--- config.mk ---
export PLATFORM = asap7
export DESIGN_NAME = mult_share_sched
export DESIGN_NICKNAME = d
export VERILOG_FILES = /design/src/rtl/mult_pkg.sv /design/src/rtl/shift_add_mult_core.sv /design/src/rtl/mult_share_sched.sv
export SDC_FILE = /design/constraint.sdc
export NUM_CORES = 1
export LEC_CHECK = 0
export ABC_AREA = 1
export BUFFER_PORTS_ARGS = -buffer_cell BUFx2_ASAP7_75t_R
export CAP_MARGIN = 20
export CORE_MARGIN = 1.2
export CORE_UTILIZATION = 35
export CORNER = TC
export DETAILED_ROUTE_END_ITERATION = 16
export GPL_ROUTABILITY_DRIVEN = 0
export PLACE_DENSITY = 0.59
export RECOVER_POWER = 100
export SYNTH_ARGS = -nofsm -noshare
export SYNTH_HDL_FRONTEND = slang
export SYNTH_SLANG_ARGS = --single-unit
--- constraint.sdc ---
# times in ps, capacitances in fF
create_clock -name clk -period 490 [get_ports clk]
set_input_delay 98 -clock clk [delete_from_list [all_inputs] [get_ports clk]]
set_output_delay 98 -clock clk [all_outputs]
set_load 5 [all_outputs]
--- src/rtl/mult_pkg.sv ---
// rtl/mult_pkg.sv - shared types and default widths for the shared multiplier scheduler
package mult_pkg;

    typedef enum logic [1:0] {
        IDLE = 2'd0,
        RUN  = 2'd1,
        DONE = 2'd2
    } sched_state_t;

    localparam int MULT_M = 8;
    localparam int MULT_N = 8;

endpackage

--- src/rtl/shift_add_mult_core.sv ---
// rtl/shift_add_mult_core.sv - iterative shift-and-add multiplier, one multiplier bit per cycle
module shift_add_mult_core
    import mult_pkg::*;
#(
    parameter int M = MULT_M,
    parameter int N = MULT_N
) (
    input  logic             clk,
    input  logic             rst_n,
    input  logic             load,
    input  logic [M-1:0]     a,
    input  logic [N-1:0]     b,
    output logic             done,
    output logic [M+N-1:0]   prod
);

    localparam int CW = $clog2(N + 1);

    logic [M+N-1:0] acc;
    logic [M+N-1:0] a_sh;
    logic [N-1:0]   b_sh;
    logic [CW-1:0]  cnt;
    logic           active;

    // Always runs the full N iterations, even for zero operands, so latency is fixed.
    always_ff @(posedge clk or negedge rst_n) begin
        if (!rst_n) begin
            acc    <= '0;
            a_sh   <= '0;
            b_sh   <= '0;
            cnt    <= '0;
            active <= 1'b0;
        end else if (load) begin
            acc    <= '0;
            a_sh   <= {{N{1'b0}}, a};
            b_sh   <= b;
            cnt    <= '0;
            active <= 1'b1;
        end else if (active) begin
            if (b_sh[0]) begin
                acc <= acc + a_sh;
            end
            a_sh <= a_sh << 1;
            b_sh <= b_sh >> 1;
            cnt  <= cnt + 1'b1;
            if (cnt == CW'(N - 1)) begin
                active <= 1'b0;
            end
        end
    end

    assign done = active && (cnt == CW'(N - 1));
    assign prod = acc;

endmodule

--- src/rtl/mult_share_sched.sv ---
// rtl/mult_share_sched.sv - round-robin scheduler sharing one shift-and-add multiplier
module mult_share_sched
    import mult_pkg::*;
#(
    parameter int M    = MULT_M,
    parameter int N    = MULT_N,
    parameter int NREQ = 4,
    parameter int IDW  = $clog2(NREQ)
) (
    input  logic              clk,
    input  logic              rst_n,
    input  logic [NREQ-1:0]   req_valid,
    output logic [NREQ-1:0]   req_ready,
    input  logic [NREQ*M-1:0] req_a,
    input  logic [NREQ*N-1:0] req_b,
    output logic              rsp_valid,
    input  logic              rsp_ready,
    output logic [IDW-1:0]    rsp_id,
    output logic [M+N-1:0]    rsp_prod,
    output logic              busy
);

    sched_state_t   state;
    sched_state_t   next_state;
    logic [IDW-1:0] rr;
    logic [IDW-1:0] id;
    logic [IDW-1:0] grant;
    logic [IDW-1:0] idx;
    logic           grant_found;
    logic           accept;
    logic           core_done;
    logic [M-1:0]   sel_a;
    logic [N-1:0]   sel_b;
    logic [M+N-1:0] prod;

    // First valid requester at or after rr, wrapping upward.
    always_comb begin
        grant       = '0;
        grant_found = 1'b0;
        idx         = '0;
        for (int k = 0; k < NREQ; k++) begin
            idx = IDW'((int'(rr) + k) % NREQ);
            if (!grant_found && req_valid[idx]) begin
                grant_found = 1'b1;
                grant       = idx;
            end
        end
    end

    always_comb begin
        sel_a = '0;
        sel_b = '0;
        for (int i = 0; i < NREQ; i++) begin
            if (grant == IDW'(i)) begin
                sel_a = req_a[i*M +: M];
                sel_b = req_b[i*N +: N];
            end
        end
    end

    always_comb begin
        req_ready = '0;
        if (rst_n && (state == IDLE) && grant_found) begin
            req_ready[grant] = 1'b1;
        end
    end

    assign accept = |(req_valid & req_ready);

    always_comb begin
        next_state = state;
        unique case (state)
            IDLE:    if (accept)    next_state = RUN;
            RUN:     if (core_done) next_state = DONE;
            DONE:    if (rsp_ready) next_state = IDLE;
            default: next_state = IDLE;
        endcase
    end

    always_ff @(posedge clk or negedge rst_n) begin
        if (!rst_n) begin
            state <= IDLE;
            rr    <= '0;
            id    <= '0;
        end else begin
            state <= next_state;
            if (accept) begin
                rr <= (grant == IDW'(NREQ - 1)) ? '0 : grant + 1'b1;
                id <= grant;
            end
        end
    end

    shift_add_mult_core #(
        .M (M),
        .N (N)
    ) u_core (
        .clk   (clk),
        .rst_n (rst_n),
        .load  (accept),
        .a     (sel_a),
        .b     (sel_b),
        .done  (core_done),
        .prod  (prod)
    );

    // The core's accumulator freezes once iteration ends, so it doubles as the response register.
    assign rsp_valid = (state == DONE);
    assign rsp_id    = id;
    assign rsp_prod  = prod;
    assign busy      = (state != IDLE);

endmodule

Word level (Yosys, flattened, before mapping) --
Cells that the tools add are included.
Storage, ports and cells: register bits 51, output and inout bits 24, logic and storage cells 92
Cells by class: add/subtract/negate cells 6, magnitude comparators 6, equal/unequal tests 9, mux-type cells 44, bitwise gates (word level) 1, reduce and logical (&&, ||, !) cells 18
Operators with widths (count):
- two-way mux 16 bit | 5
- two-way mux 8 bit | 10
- adder 16 bit | 1
- two-way mux 2 bit | 8
- < comparator 2 x 3 -> 1 bit (second input constant) | 5
- two-way mux 1 bit | 12
- two-way mux 4 bit | 3
- binary-select mux 1 bit (select 2 bit) | 4
- logical AND 1 bit | 7
- equality test 2 bit (second input constant) | 3
- one-hot mux 2 bit (3 select lines) | 1
- nonzero test 2 bit | 3
- adder 2 x 1 -> 2 bit (second input constant) | 2
- adder 2 bit (second input constant) | 2
- adder 4 x 1 -> 4 bit (second input constant) | 1
- bitwise AND 4 bit | 1
- equality test 2 x 1 -> 1 bit (second input constant) | 2
- equality test 4 x 3 -> 1 bit (second input constant) | 1
- logical NOT 2 bit | 2
- != test 2 bit (second input constant) | 2
- OR reduction 4 bit | 1
- logical NOT 1 bit | 3
- AND reduction 3 bit | 1
- demux 1 bit (select 2 bit) | 1
- 3 further kinds | 3

Depth between registers and ports, before layout --
Gate-level depths: netlist (run 1).
depth after elaboration 21, mapped depth 14

By module --
Synthesis (run 1) repeated with hierarchy kept, for this count alone.
Second synthesis, totals: cell total of the unflattened synthesis 629, area, all modules 83.441 µm²
By module, submodules not included:
- shift_add_mult_core | times used 1, cells an instance 348, area each 46.350 µm²
- mult_share_sched | times used 1, cells an instance 281, area each 37.092 µm²

Worst setup path after synthesis (run 1) --
No wires, ideal clock.
kind input -> output, start point input req_valid[3], end point output req_ready[0], arrival time 331.7 ps, data required time 392.0 ps, setup slack 60.3 ps, stages on the path 10, path buffers 3, path through INVx1 > NAND2x1 > NAND2x1 > NAND2x1 > OR3x1 > NAND2x1 > BUFx3 > BUFx2 > BUFx2 > NOR2x1
On the way: cells in the longest elaborated chain, start to end 17, elaborated cells between the ends (all ways) 29, classes of those cells 2 x order compare; 19 x mux; 8 x reduce/logical
RTL lines:
- start: declaration | line mult_share_sched.sv:12 | input logic [NREQ-1:0] req_valid,
- binary-select mux 1 bit (select 2 bit) | line mult_share_sched.sv:43 | if (!grant_found && req_valid[idx]) begin
- two-way mux 1 bit (implied by the code) | line mult_share_sched.sv:43
- two-way mux 1 bit | line mult_share_sched.sv:43
- logical NOT 1 bit | line mult_share_sched.sv:43
- logical AND 1 bit | line mult_share_sched.sv:43
- two-way mux 1 bit | line mult_share_sched.sv:43
- logical NOT 1 bit | line mult_share_sched.sv:43
- logical AND 1 bit | line mult_share_sched.sv:43
- two-way mux 1 bit | line mult_share_sched.sv:43
- logical NOT 1 bit | line mult_share_sched.sv:43
- logical AND 1 bit | line mult_share_sched.sv:43
- two-way mux 2 bit | line mult_share_sched.sv:43
- < comparator 2 x 3 -> 1 bit (implied by the code) or >= comparator 2 x 1 -> 1 bit (tied branches) | line mult_share_sched.sv:64 | req_ready[grant] = 1'b1;
- logical AND 1 bit (implied by the code) | line mult_share_sched.sv:64
- two-way mux 1 bit (implied by the code) | line mult_share_sched.sv:64
- demux 1 bit (select 2 bit) | line mult_share_sched.sv:64
- two-way mux 4 bit (*) | line mult_share_sched.sv:63 | if (rst_n && (state == IDLE) && grant_found) begin
- end: declaration | line mult_share_sched.sv:13 | output logic [NREQ-1:0] req_ready,
Every way passes the cells marked *; elsewhere a longest branch is shown, timed or not. The select of a mux whose other input is x is not followed.

Worst setup path in the final report (run 1) --
start point register rr[0], end point output req_ready[1]
On the way: cells in the longest elaborated chain, start to end 17, elaborated cells between the ends (all ways) 32, classes of those cells 3 x add/sub; 2 x order compare; 19 x mux; 8 x reduce/logical
RTL lines:
- start: declaration | line mult_share_sched.sv:25 | logic [IDW-1:0] rr;
- start signal: assignment | line mult_share_sched.sv:88 | rr <= (grant == IDW'(NREQ - 1)) ? '0 : grant + 1'b1;
- branches (longest 16 deep; another with < comparator 2 x 3 -> 1 bit)
- two-way mux 4 bit (*) | line mult_share_sched.sv:63
Every way passes the cells marked *. The select of a mux whose other input is x is not followed.

==> reports/metrics.yaml, run 1 <==
timing:
  post-route-period-util: 0.966
  tightest_slew_ps: 240
  setup_viol: 0
  postLayoutSetupSlackWorst_ps: 16.7
  hold_viol: 0
  min_period_ps: 473
  max_freq_mhz: 2110
  hold_ws_ps: 56.0
  worst_clock_skew_ps: 4.14
  maxSlewHeadroom: 0.250
  drv_slew: 0
  rsz0062_at_grt: "yes"
run:
  max_cap_viol_count: 0
floorplan:
  start_util: 0.362
  die_w_um: 15.7
  die_area_um2: 248
  die_h_um: 15.7
  rows: 48
  num_io_pins: 95
  core_area_um2: 172
synth:
  yosys_warnings: 1
  synthTopCellsByArea: "DFFASRHQNx1, NAND2x1, AOI21x1"
  synth_common_cells: "INVx1, NAND2x1, DFFASRHQNx1, NOR2x1"
  synth_top_cell_by_area: "DFFASRHQNx1"
  yosysMostFrequentCell: "INVx1"
  syn_area_um2: 62.3
  synth_top_cell_area_share: 0.311
  synth_ff_type: "DFFASRHQNx1"
  yosysUniqueCellTypes: 34
  synth.avg_cell_area_um2: 0.124
  netlist_instances: 503
  async_flop_share: 1.00
  synth-seq-cells: 51
  synth-seq-area-share: 0.311
grt:
  grt_use_total: 0.0712
  grt_max_degree: 52
  grt_pass1_vias: 4667
  gr-total-overflow: 0
  grt_pass1_wl_mm: 2.30
final_layout:
  instances_no_fill: 767
  fillers: 941
  utilization: 0.451
  ff_latch_area_um2: 19.3
  insertedDiodeCount: 0
  drive_gt1_frac: 0.334
  nNetsFinal: 744
  multi_input_area_um2: 38.2
  area_delta_synth_final_pct: 24.7
routing:
  antenna_left: 0
  wl_mm: 1.43
  vias_per_cell: 6.38
  wl_m2_um: 586
  vias: 4893
  dr_wl_m3_um: 645
  drc: 0
  wl_per_cell_um: 1.87
  drt_iter0_markers: 124
  drt_pre_antenna_iters: 3
  route.m4.wl_um: 162
clocking:
  htreeDepth: 2
  cts_root_buf: "BUFx4"
  clk_pin_slew_worst_paths_ps: 28
  cts_tree: "done"
  cts_buffer_depth: 2
  clkLatencyLatePin_ps: 60
  cts.sinks: 51
  tritoncts.num_buffers: 5
min_path:
  hold_path.class: "primary input to flop"
  hold-path-cell-count: 3
power:
  p_total_w: 0.000204
  p_leak_nw: 71.2
  p_per_area_nw_per_um2: 2620
  ir_worst_vdd_mv: 1.02
setup_path:
  worstPathRequired_ps: 392
  path_max_fanout: 8
  startpoint_type: "flop"
  cp.arrival_ps: 375
  end_kind: "primary output"
  critPathKind: "flop to primary output"
  reg2regPathDepth: 12
placement:
  place_inst: 736
  hpwl_mm: 1.12
  port-buffer-count: 94
  place_ws_ps: 21.5
run_status:
  status: "completed"
==> state kept, by name (all words and copies together) (netlist names) <==
| register | count |
|---|---|
| u_core.prod | 16 |
| u_core.a_sh | 16 |
| state | 2 |
| rr | 2 |
| u_core.cnt | 4 |
| u_core.active | 1 |
| rsp_id | 2 |
| u_core.b_sh | 8 |
==> layer usage <==
metal  vias up  part of all wire  GRT usage
M1        1915                 -          -
M4          36              0.11     0.0336
M6           0                 0          0
M7           -                 0          0
M3         260              0.45      0.133
M2        2682              0.41      0.168
M5           0             0.025     0.0137
==> report_power, final <==
| group | internal [W] | switching, W | total [W] |
|---|---|---|---|
| Clock | 0.0000340 | 0.0000389 | 0.0000729 |
| Sequential | 0.0000846 | 0 | 0.0000846 |
| Combinational | 0.0000193 | 0.0000267 | 0.0000460 |
==> what timing repair did <==
action	CTS	global route
hold buffers	0	0
resized for setup	7	21
setup buffers	5	18
setup endpoints to repair	2	4
gates cloned	1	0
pin swaps	4	20
endpoints found under the hold margin	0	0
==> worst max-delay path, cell delays in order (launching register included) <==
cell	delay, ps
DFFASRHQNx1	69
BUFx6f	31
XNOR2x2	46
NAND2x1	18
NAND2x1	19
NOR2x1	23
BUFx6f	22
NOR3x2	20
NAND2x2	20
NOR2x1	13
BUFx3	30
==> placed cells by master (no fill, tap or decap), types with 7 or more instances in the layout <==
cell type / count
AND2x2: 16
AND3x1: 38
AO21x1: 27
AOI211x1: 7
AOI21x1: 38
BUFx2: 91
BUFx3: 33
BUFx6f: 7
DFFASRHQNx1: 51
INVx1: 77
NAND2x1: 52
NAND2x2: 11
NOR2x1: 43
NOR2x2: 9
OA211x2: 8
OA21x2: 7
OAI21x1: 32
OAI22x1: 11
OR3x1: 11
TIEHIx1: 51
XOR2x2: 14
==> worst paths after layout <==
kind / end / slack (ps) / from
setup / recovery: req_ready[1] / 17 / rr[0]
hold / removal: u_core.a_sh[7] / 56 / req_a[15]
setup reg to reg: u_core.a_sh[2] / 47 / rr[0]
hold reg to reg: u_core.a_sh[15] / 63 / u_core.a_sh[15]
max in group asynchronous: u_core.a_sh[5] / 338 / rst_n
min in group asynchronous: u_core.prod[14] / 100 / rst_n
==> cell families (layout without fill, tap and decap cells) <==
kind of cell             after synthesis  after routing  synth area share
flip-flops                            51             51             0.311
AND/OR/NAND/NOR                      189            189             0.278
other                                  1             51          0.000703
adder cells (fa/ha/maj)                3              3           0.00867
AO/OA/AOI/OAI                        139            139             0.262
buffers and inverters                100            218            0.0883
XOR/XNOR                              20             20            0.0518
==> layout make-up <==
class,count,share of cell area
flip-flops and latches,51,0.249
repair buffers,131,0.136
well taps,96,0.0361
tie cells,51,0.0287
inverters,80,0.0464
clock buffers,7,0.0115
multi-input cells,351,0.492
==> through the flow <==
| stage | TNS, ps | cell area [µm²] |
|---|---|---|
| final | 0 | 77.6 |
| after global routing | -4.56 | 77.6 |
| after CTS | 0 | 75.1 |
| after detailed placement | 0 | 73.3 |
| after global placement | 0 | 73.3 |
| after floorplan | 0 | 64.4 |
No activity file was read; power rests on OpenSTA's default activity.
==> run 2: changes to the inputs <==
--- a/config.mk
+++ b/config.mk
@@ -9,11 +9,11 @@
 export BUFFER_PORTS_ARGS = -buffer_cell BUFx2_ASAP7_75t_R
 export CAP_MARGIN = 20
 export CORE_MARGIN = 1.2
-export CORE_UTILIZATION = 35
+export CORE_UTILIZATION = 57
 export CORNER = TC
 export DETAILED_ROUTE_END_ITERATION = 16
 export GPL_ROUTABILITY_DRIVEN = 0
-export PLACE_DENSITY = 0.59
+export PLACE_DENSITY = 0.86
 export RECOVER_POWER = 100
 export SYNTH_ARGS = -nofsm -noshare
 export SYNTH_HDL_FRONTEND = slang
==> run 2 against run 1 <==
  * The run now ends with setup timing unresolved
  * Cell area down 2.1%
  * Global-route usage up 2.6 points
  * Die area down 33%
  * Critical endpoint is now req_ready[2]
==> reports/metrics.yaml, run 2 (synthesis gave the netlist of run 1 again) <==
run_status:
  status: "finished, violations left"  # was completed
  failed_checks: "setup timing"
min_path:
  hold-path-cell-count: 3  # unchanged
  hold_path.class: "primary input to flop"  # unchanged
setup_path:
  reg2regPathDepth: 12  # unchanged
  cp.arrival_ps: 392  # was 375 ps
  critPathKind: "flop to primary output"  # unchanged
  end_kind: "primary output"  # unchanged
  path_max_fanout: 7  # was 8
  startpoint_type: "flop"  # unchanged
  worstPathRequired_ps: 392  # about the same
power:
  p_clk_frac: 0.299  # was 0.358
  p_sw_w: 0.0000682  # was 0.0000656 W
  p_per_area_nw_per_um2: 2430  # was 2620 nW/µm²
  p_int_w: 0.000116  # was 0.000138 W
  p_leak_nw: 69.1  # was 71.2 nW
  switching_share: 0.370  # was 0.322
  power.share.combinational: 0.245  # was 0.226
  power_frac_seq: 0.456  # was 0.416
  ir_worst_vdd_mv: 1.15  # was 1.02 mV
timing:
  postLayoutSetupSlackWorst_ps: -0.412  # was 16.7 ps
  hold_viol: 0  # unchanged
  maxSlewHeadroom: 0.321  # was 0.250
  rsz0062_at_grt: "yes"  # unchanged
  hold_ws_ps: 47.5  # was 56.0 ps
  post-route-period-util: 1.00  # was 0.966
  tightest_slew_ps: 217  # was 240 ps
  max_freq_mhz: 2040  # was 2110 MHz
  worst_clock_skew_ps: 8.11  # was 4.14 ps
  min_period_ps: 490  # was 473 ps
  drv_slew: 0  # unchanged
  setup_viol: 1  # was 0
clocking:
  cts_buffer_depth: 2  # unchanged
  htreeDepth: 2  # unchanged
  cts_hold_buf: 0  # unchanged
  cts.sinks: 51  # unchanged
  clk_pin_slew_worst_paths_ps: 52  # was 28 ps
  cts_root_buf: "BUFx2"  # was BUFx4
  clkLatencyLatePin_ps: 63  # was 60 ps
  cts_tree: "done"  # unchanged
  tritoncts.num_buffers: 5  # unchanged
grt:
  grt_pass1_vias: 4590  # was 4667
  grt_use_total: 0.0974  # was 0.0712
  grt_max_degree: 52  # unchanged
  grt_pass1_wl_mm: 2.14  # was 2.30 mm
  gr-total-overflow: 0  # unchanged
routing:
  wl_mm: 1.36  # was 1.43 mm
  vias: 4998  # was 4893
  wl_per_cell_um: 1.82  # was 1.87 µm
  drc: 0  # unchanged
  drt_pre_antenna_iters: 3  # unchanged
  vias_per_cell: 6.72  # was 6.38
  antenna_left: 0  # unchanged
  drt_iter0_markers: 102  # was 124
floorplan:
  die_w_um: 12.9  # was 15.7 µm
  rows: 38  # was 48
  die_area_um2: 165  # was 248 µm²
  die_h_um: 12.9  # was 15.7 µm
  start_util: 0.585  # was 0.362
  num_io_pins: 95  # unchanged
  core_area_um2: 106  # was 172 µm²
placement:
  port-buffer-count: 94  # unchanged
  hpwl_mm: 1.05  # was 1.12 mm
  place_ws_ps: 16.7  # was 21.5 ps
final_layout:
  drive_gt1_frac: 0.325  # was 0.334
  insertedDiodeCount: 0  # unchanged
  nNetsFinal: 740  # was 744
  most-common-layout-cells: "BUFx2, INVx1, NAND2x1"  # unchanged
  area_delta_synth_final_pct: 22.0  # was 24.7%
  mostFrequentLayoutCell: "BUFx2"  # unchanged
run:
  max_cap_viol_count: 0  # unchanged
==> run 2: cell types whose count changed in the layout (fill, tap and decap cells not counted), sizes merged <==
| cell | before | now |
|---|---|---|
| INV | 80 | 83 |
| BUF | 138 | 132 |
==> run 2: worst paths after layout <==
| path | slack, ps | end | startpoint |
|---|---|---|---|
| max | -0.4 | req_ready[2] | rr[0] |
| min | 48 | u_core.a_sh[6] | req_a[6] |
| max reg2reg | 37 | u_core.prod[8] | rr[0] |
| min reg2reg | 59 | u_core.a_sh[15] | u_core.a_sh[15] |
| max in group asynchronous | 353 | u_core.prod[2] | rst_n |
| min in group asynchronous | 94 | u_core.prod[14] | rst_n |
==> run 2: stage by stage <==
step	util	total power, W	setup TNS, ps	instances	area [µm²]
after global placement	0.681	0.000127	0	714	72.5
after global routing	0.714	0.000191	-48.3	744	75.9
after CTS	0.693	0.000180	-3.57	726	73.8
after detailed placement	0.681	0.000127	0	714	72.5
final	0.714	0.000184	-0.412	744	75.9
after floorplan	-	0.000112	0	553	64.4
==> run 2: layout make-up <==
type                            instances  area, µm²
Tap cell                               76       2.22
Timing Repair Buffer                  127       10.0
Fill cell                             524       30.4
Sequential cell                        51       19.3
Tie cell                               51       2.23
Clock inverter                          3      0.233
Clock buffer                            5      0.365
Multi-Input combinational cell        351       38.0
Inverter                               80       3.59
==> run 2: per-layer routing <==
metal | routed length, µm | GRT usage | vias up
M1 | - | - | 1908
M7 | 0 | 0 | -
M4 | 185 | 0.0412 | 38
M2 | 460 | 0.218 | 2683
M5 | 35 | 0.0226 | 0
M6 | 0 | 0 | 0
M3 | 674 | 0.194 | 369
==> run 2: power groups by stage <==
stage	sequential [W]	combinational, W	clock [W]
4_1_cts	0.0000841	0.0000411	0.0000552
3_3_place_gp	0.0000875	0.0000390	0
3_5_place_dp	0.0000875	0.0000396	0
5_1_grt	0.0000841	0.0000473	0.0000592
2_1_floorplan	0.0000875	0.0000249	0
6_report	0.0000841	0.0000453	0.0000551
==> run 2: what timing repair did <==
item / 4_1_cts / 5_1_grt
setup endpoints to repair: 4 / 4
pin swaps: 3 / 14
resized for setup: 9 / 16
setup buffers: 4 / 17
gates cloned: 0 / 1
==> run 2: critical path: stages (launching register included) <==
cell	delay, ps
DFFASRHQNx1	79
BUFx6f	31
NAND2x1	22
OAI21x1	20
NOR2x1	19
NAND2x1	19
OAI21x1	28
NOR2x1	24
NAND2x2	25
NAND2x1	18
NOR2x1	14
BUFx3	27
==> run 3: changes to the inputs <==
--- a/config.mk
+++ b/config.mk
@@ -5,7 +5,7 @@
 export SDC_FILE = /design/constraint.sdc
 export NUM_CORES = 1
 export LEC_CHECK = 0
-export ABC_AREA = 1
+export ABC_AREA = 0
 export BUFFER_PORTS_ARGS = -buffer_cell BUFx2_ASAP7_75t_R
 export CAP_MARGIN = 20
 export CORE_MARGIN = 1.2
==> run 3 against run 2 <==
  * The flow now finishes without violations
  * Via count fell by 5.0%
  * Cell count fell by 12%
  * Combinational power rose to 17 times the previous value
  * Die area fell by 1.9%
  * Synthesized cell count down 9.1%
  * Sequential power increased to 3.7 times the previous value
  * Clock-buffer cell count did not move
  * Total power rose to 6.1 times the previous value
  * Worst setup slack better by 52 ps
  * Largest power group is now combinational logic
  * Highest routed layer unchanged
==> reports/metrics.yaml, run 3 <==
synth:
  synth.avg_cell_area_um2: 0.133  # was 0.124 µm²
  synth_top_cell_by_area: "DFFASRHQNx1"  # unchanged
  yosysMostFrequentCell: "DFFASRHQNx1"  # was INVx1
  synth-seq-area-share: 0.318  # was 0.311
  synth_ff_type: "DFFASRHQNx1"  # unchanged
  yosysUniqueCellTypes: 46  # was 34
  synthTopCellsByArea: "DFFASRHQNx1, OA211x2, AO21x1"  # was DFFASRHQNx1, NAND2x1, AOI21x1
  synth-seq-cells: 51  # unchanged
  synth_common_cells: "DFFASRHQNx1, OA211x2, AO21x1, NAND2x1, INVx1"  # was INVx1, NAND2x1, DFFASRHQNx1, NOR2x1
  async_flop_share: 1.00  # unchanged
  synth_top_cell_area_share: 0.318  # was 0.311
  yosys_warnings: 1  # unchanged
  syn_area_um2: 60.8  # was 62.3 µm²
  netlist_instances: 457  # was 503
timing:
  hold_viol: 0  # unchanged
  rsz0062_at_grt: "no"  # was yes
  final.setup.tns_ps: 0  # was -0.412 ps
  drv_slew: 0  # unchanged
  post-route-period-util: 0.896  # was 1.00
  postLayoutSetupSlackWorst_ps: 51.1  # was -0.412 ps
  setup_viol: 0  # was 1
  maxSlewHeadroom: 0.268  # was 0.321
  tightest_slew_ps: 234  # was 217 ps
  worst_clock_skew_ps: 5.58  # was 8.11 ps
  min_period_ps: 439  # was 490 ps
  max_freq_mhz: 2280  # was 2040 MHz
placement:
  port-buffer-count: 94  # unchanged
  hpwl_mm: 1.00  # was 1.05 mm
  place_ws_ps: 62.9  # was 16.7 ps
floorplan:
  start_util: 0.593  # was 0.585
  core_area_um2: 102  # was 106 µm²
  rows: 37  # was 38
  die_h_um: 12.7  # was 12.9 µm
  num_io_pins: 95  # unchanged
  die_w_um: 12.7  # was 12.9 µm
  die_area_um2: 162  # was 165 µm²
clocking:
  htreeDepth: 2  # unchanged
  cts_hold_buf: 0  # unchanged
  cts-resized-gates: 0  # was 9
  cts_setup_buffers: 0  # was 4
  clkLatencyLatePin_ps: 59  # was 63 ps
  cts_root_buf: "BUFx2"  # unchanged
  cts.sinks: 51  # unchanged
  cts_tree: "done"  # unchanged
  cts_buffer_depth: 2  # unchanged
  clk_pin_slew_worst_paths_ps: 46  # was 52 ps
  tritoncts.num_buffers: 5  # unchanged
final_layout:
  most-common-layout-cells: "BUFx2, DFFASRHQNx1, TIEHIx1"  # was BUFx2, INVx1, NAND2x1
  mostFrequentLayoutCell: "BUFx2"  # unchanged
  insertedDiodeCount: 0  # unchanged
  utilization: 0.680  # was 0.714
  area_delta_synth_final_pct: 14.7  # was 22.0%
  drive_gt1_frac: 0.438  # was 0.325
  nNetsFinal: 651  # was 740
  fillers: 561  # was 524
min_path:
  hold_path.class: "primary input to flop"  # unchanged
routing:
  drt_pre_antenna_iters: 4  # was 3
  antenna_left: 0  # unchanged
  drc: 0  # unchanged
  wl_per_cell_um: 1.93  # was 1.82 µm
  vias: 4750  # was 4998
  wl_mm: 1.26  # was 1.36 mm
  drt_iter0_markers: 118  # was 102
  vias_per_cell: 7.29  # was 6.72
power:
  p_per_area_nw_per_um2: 16100  # was 2430 nW/µm²
  power_frac_seq: 0.276  # was 0.456
  p_leak_nw: 46.4  # was 69.1 nW
  power.share.combinational: 0.678  # was 0.245
  p_sw_w: 0.000508  # was 0.0000682 W
  p_int_w: 0.000615  # was 0.000116 W
  ir_worst_vdd_mv: 6.01  # was 1.15 mV
  switching_share: 0.452  # was 0.370
  p_clk_frac: 0.047  # was 0.299
setup_path:
  startpoint_type: "flop"  # unchanged
  worstPathRequired_ps: 392  # about the same
  end_kind: "primary output"  # unchanged
  path_max_fanout: 13  # was 7
  cp.arrival_ps: 341  # was 392 ps
  critPathKind: "flop to primary output"  # unchanged
grt:
  use_m2: 0.197  # was 0.218
  grt_util_m3: 0.192  # was 0.194
  grt_pass1_vias: 4498  # was 4590
  grt_pass1_wl_mm: 2.06  # was 2.14 mm
  gr-total-overflow: 0  # unchanged
  grt.busiest_layer: "M2"  # unchanged
  use_m4: 0.0442  # was 0.0412
  grt_use_total: 0.0938  # was 0.0974
  grt_max_degree: 52  # unchanged
run_status:
  status: "completed"  # was finished, violations left
run:
  max_cap_viol_count: 0  # unchanged
==> run 3: cell types whose count changed in the layout (fill, tap and decap cells not counted), sizes merged, moves of 11 or more <==
| cell | before | now |
|---|---|---|
| NOR2 | 52 | 5 |
| OA211 | 8 | 48 |
| INV | 83 | 45 |
| AOI21 | 38 | 11 |
| BUF | 132 | 106 |
| OAI21 | 32 | 9 |
| AND3 | 38 | 18 |
| AO21 | 27 | 47 |
| NAND2 | 63 | 43 |
| AO222 | 0 | 12 |
| MAJ | 1 | 12 |
==> run 3: kinds of logic after synthesis <==
| kind of cell | share of synthesized area |
|---|---|
| compound gates | 0.312 |
| xor+xnor | 0.0482 |
| fa+ha+maj | 0.0326 |
| buf+inv | 0.0854 |
| flops | 0.318 |
| other cells | 0.000720 |
| simple gates | 0.203 |
==> run 3: stage by stage <==
| step | hold WS, ps | area [µm²] | std cells | power [W] |
|---|---|---|---|---|
| finish | 51.9 | 69.7 | 652 | 0.00112 |
| global route | 49.7 | 69.7 | 652 | 0.00117 |
| CTS | 51.0 | 69.8 | 652 | 0.00112 |
| detailed placement | 67.2 | 69.3 | 645 | 0.00107 |
| global placement | 66.8 | 69.3 | 645 | 0.00106 |
| floorplan | 62.9 | 63.0 | 507 | 0.00101 |
==> run 3: cell type report <==
| cell class | count | area (µm²) | share of cell area |
|---|---|---|---|
| multi-input combinational | 325 | 36.2 | 0.519 |
| sequential | 51 | 19.3 | 0.277 |
| timing repair buffer | 101 | 7.39 | 0.106 |
| tie | 51 | 2.23 | 0.0320 |
| tap | 74 | 2.16 | 0.0309 |
| inverter | 43 | 1.90 | 0.0272 |
| clock buffer | 5 | 0.365 | 0.00523 |
| clock inverter | 2 | 0.160 | 0.00230 |
==> run 3: power by group through the flow <==
stage / clock [W] / sequential (W) / combinational (W)
2_1_floorplan: 0 / 0.000269 / 0.000742
3_3_place_gp: 0 / 0.000311 / 0.000748
3_5_place_dp: 0 / 0.000314 / 0.000760
4_1_cts: 0.0000529 / 0.000309 / 0.000762
5_1_grt: 0.0000560 / 0.000316 / 0.000793
6_report: 0.0000524 / 0.000310 / 0.000761
==> run 3: critical path: stages (launching register included) <==
cell and delay [ps]:
DFFASRHQNx1 86, INVx1 32, AOI21x1 18, OA211x2 53
AND2x2 39, AND2x2 24, BUFx2 27
==> run 3: routing by layer <==
metal / routed length (µm) / part of all wire / up-vias
M6: 0 / 0 / 0
M1: - / - / 1815
M5: 35 / 0.028 / 0
M3: 621 / 0.49 / 304
M7: 0 / 0 / -
M2: 431 / 0.34 / 2590
M4: 172 / 0.14 / 41
==> run 3: worst paths after layout <==
check	endpoint	slack [ps]	start	depth (start not counted)
setup / recovery	req_ready[1]	51	rr[1]	6
hold / removal	state[1]	52	rsp_ready	3
setup reg to reg	u_core.prod[15]	84	u_core.a_sh[0]	10
hold reg to reg	rr[0]	66	rr[0]	1
max in group asynchronous	u_core.a_sh[14]	337	rst_n	2
min in group asynchronous	u_core.prod[5]	95	rst_n	2
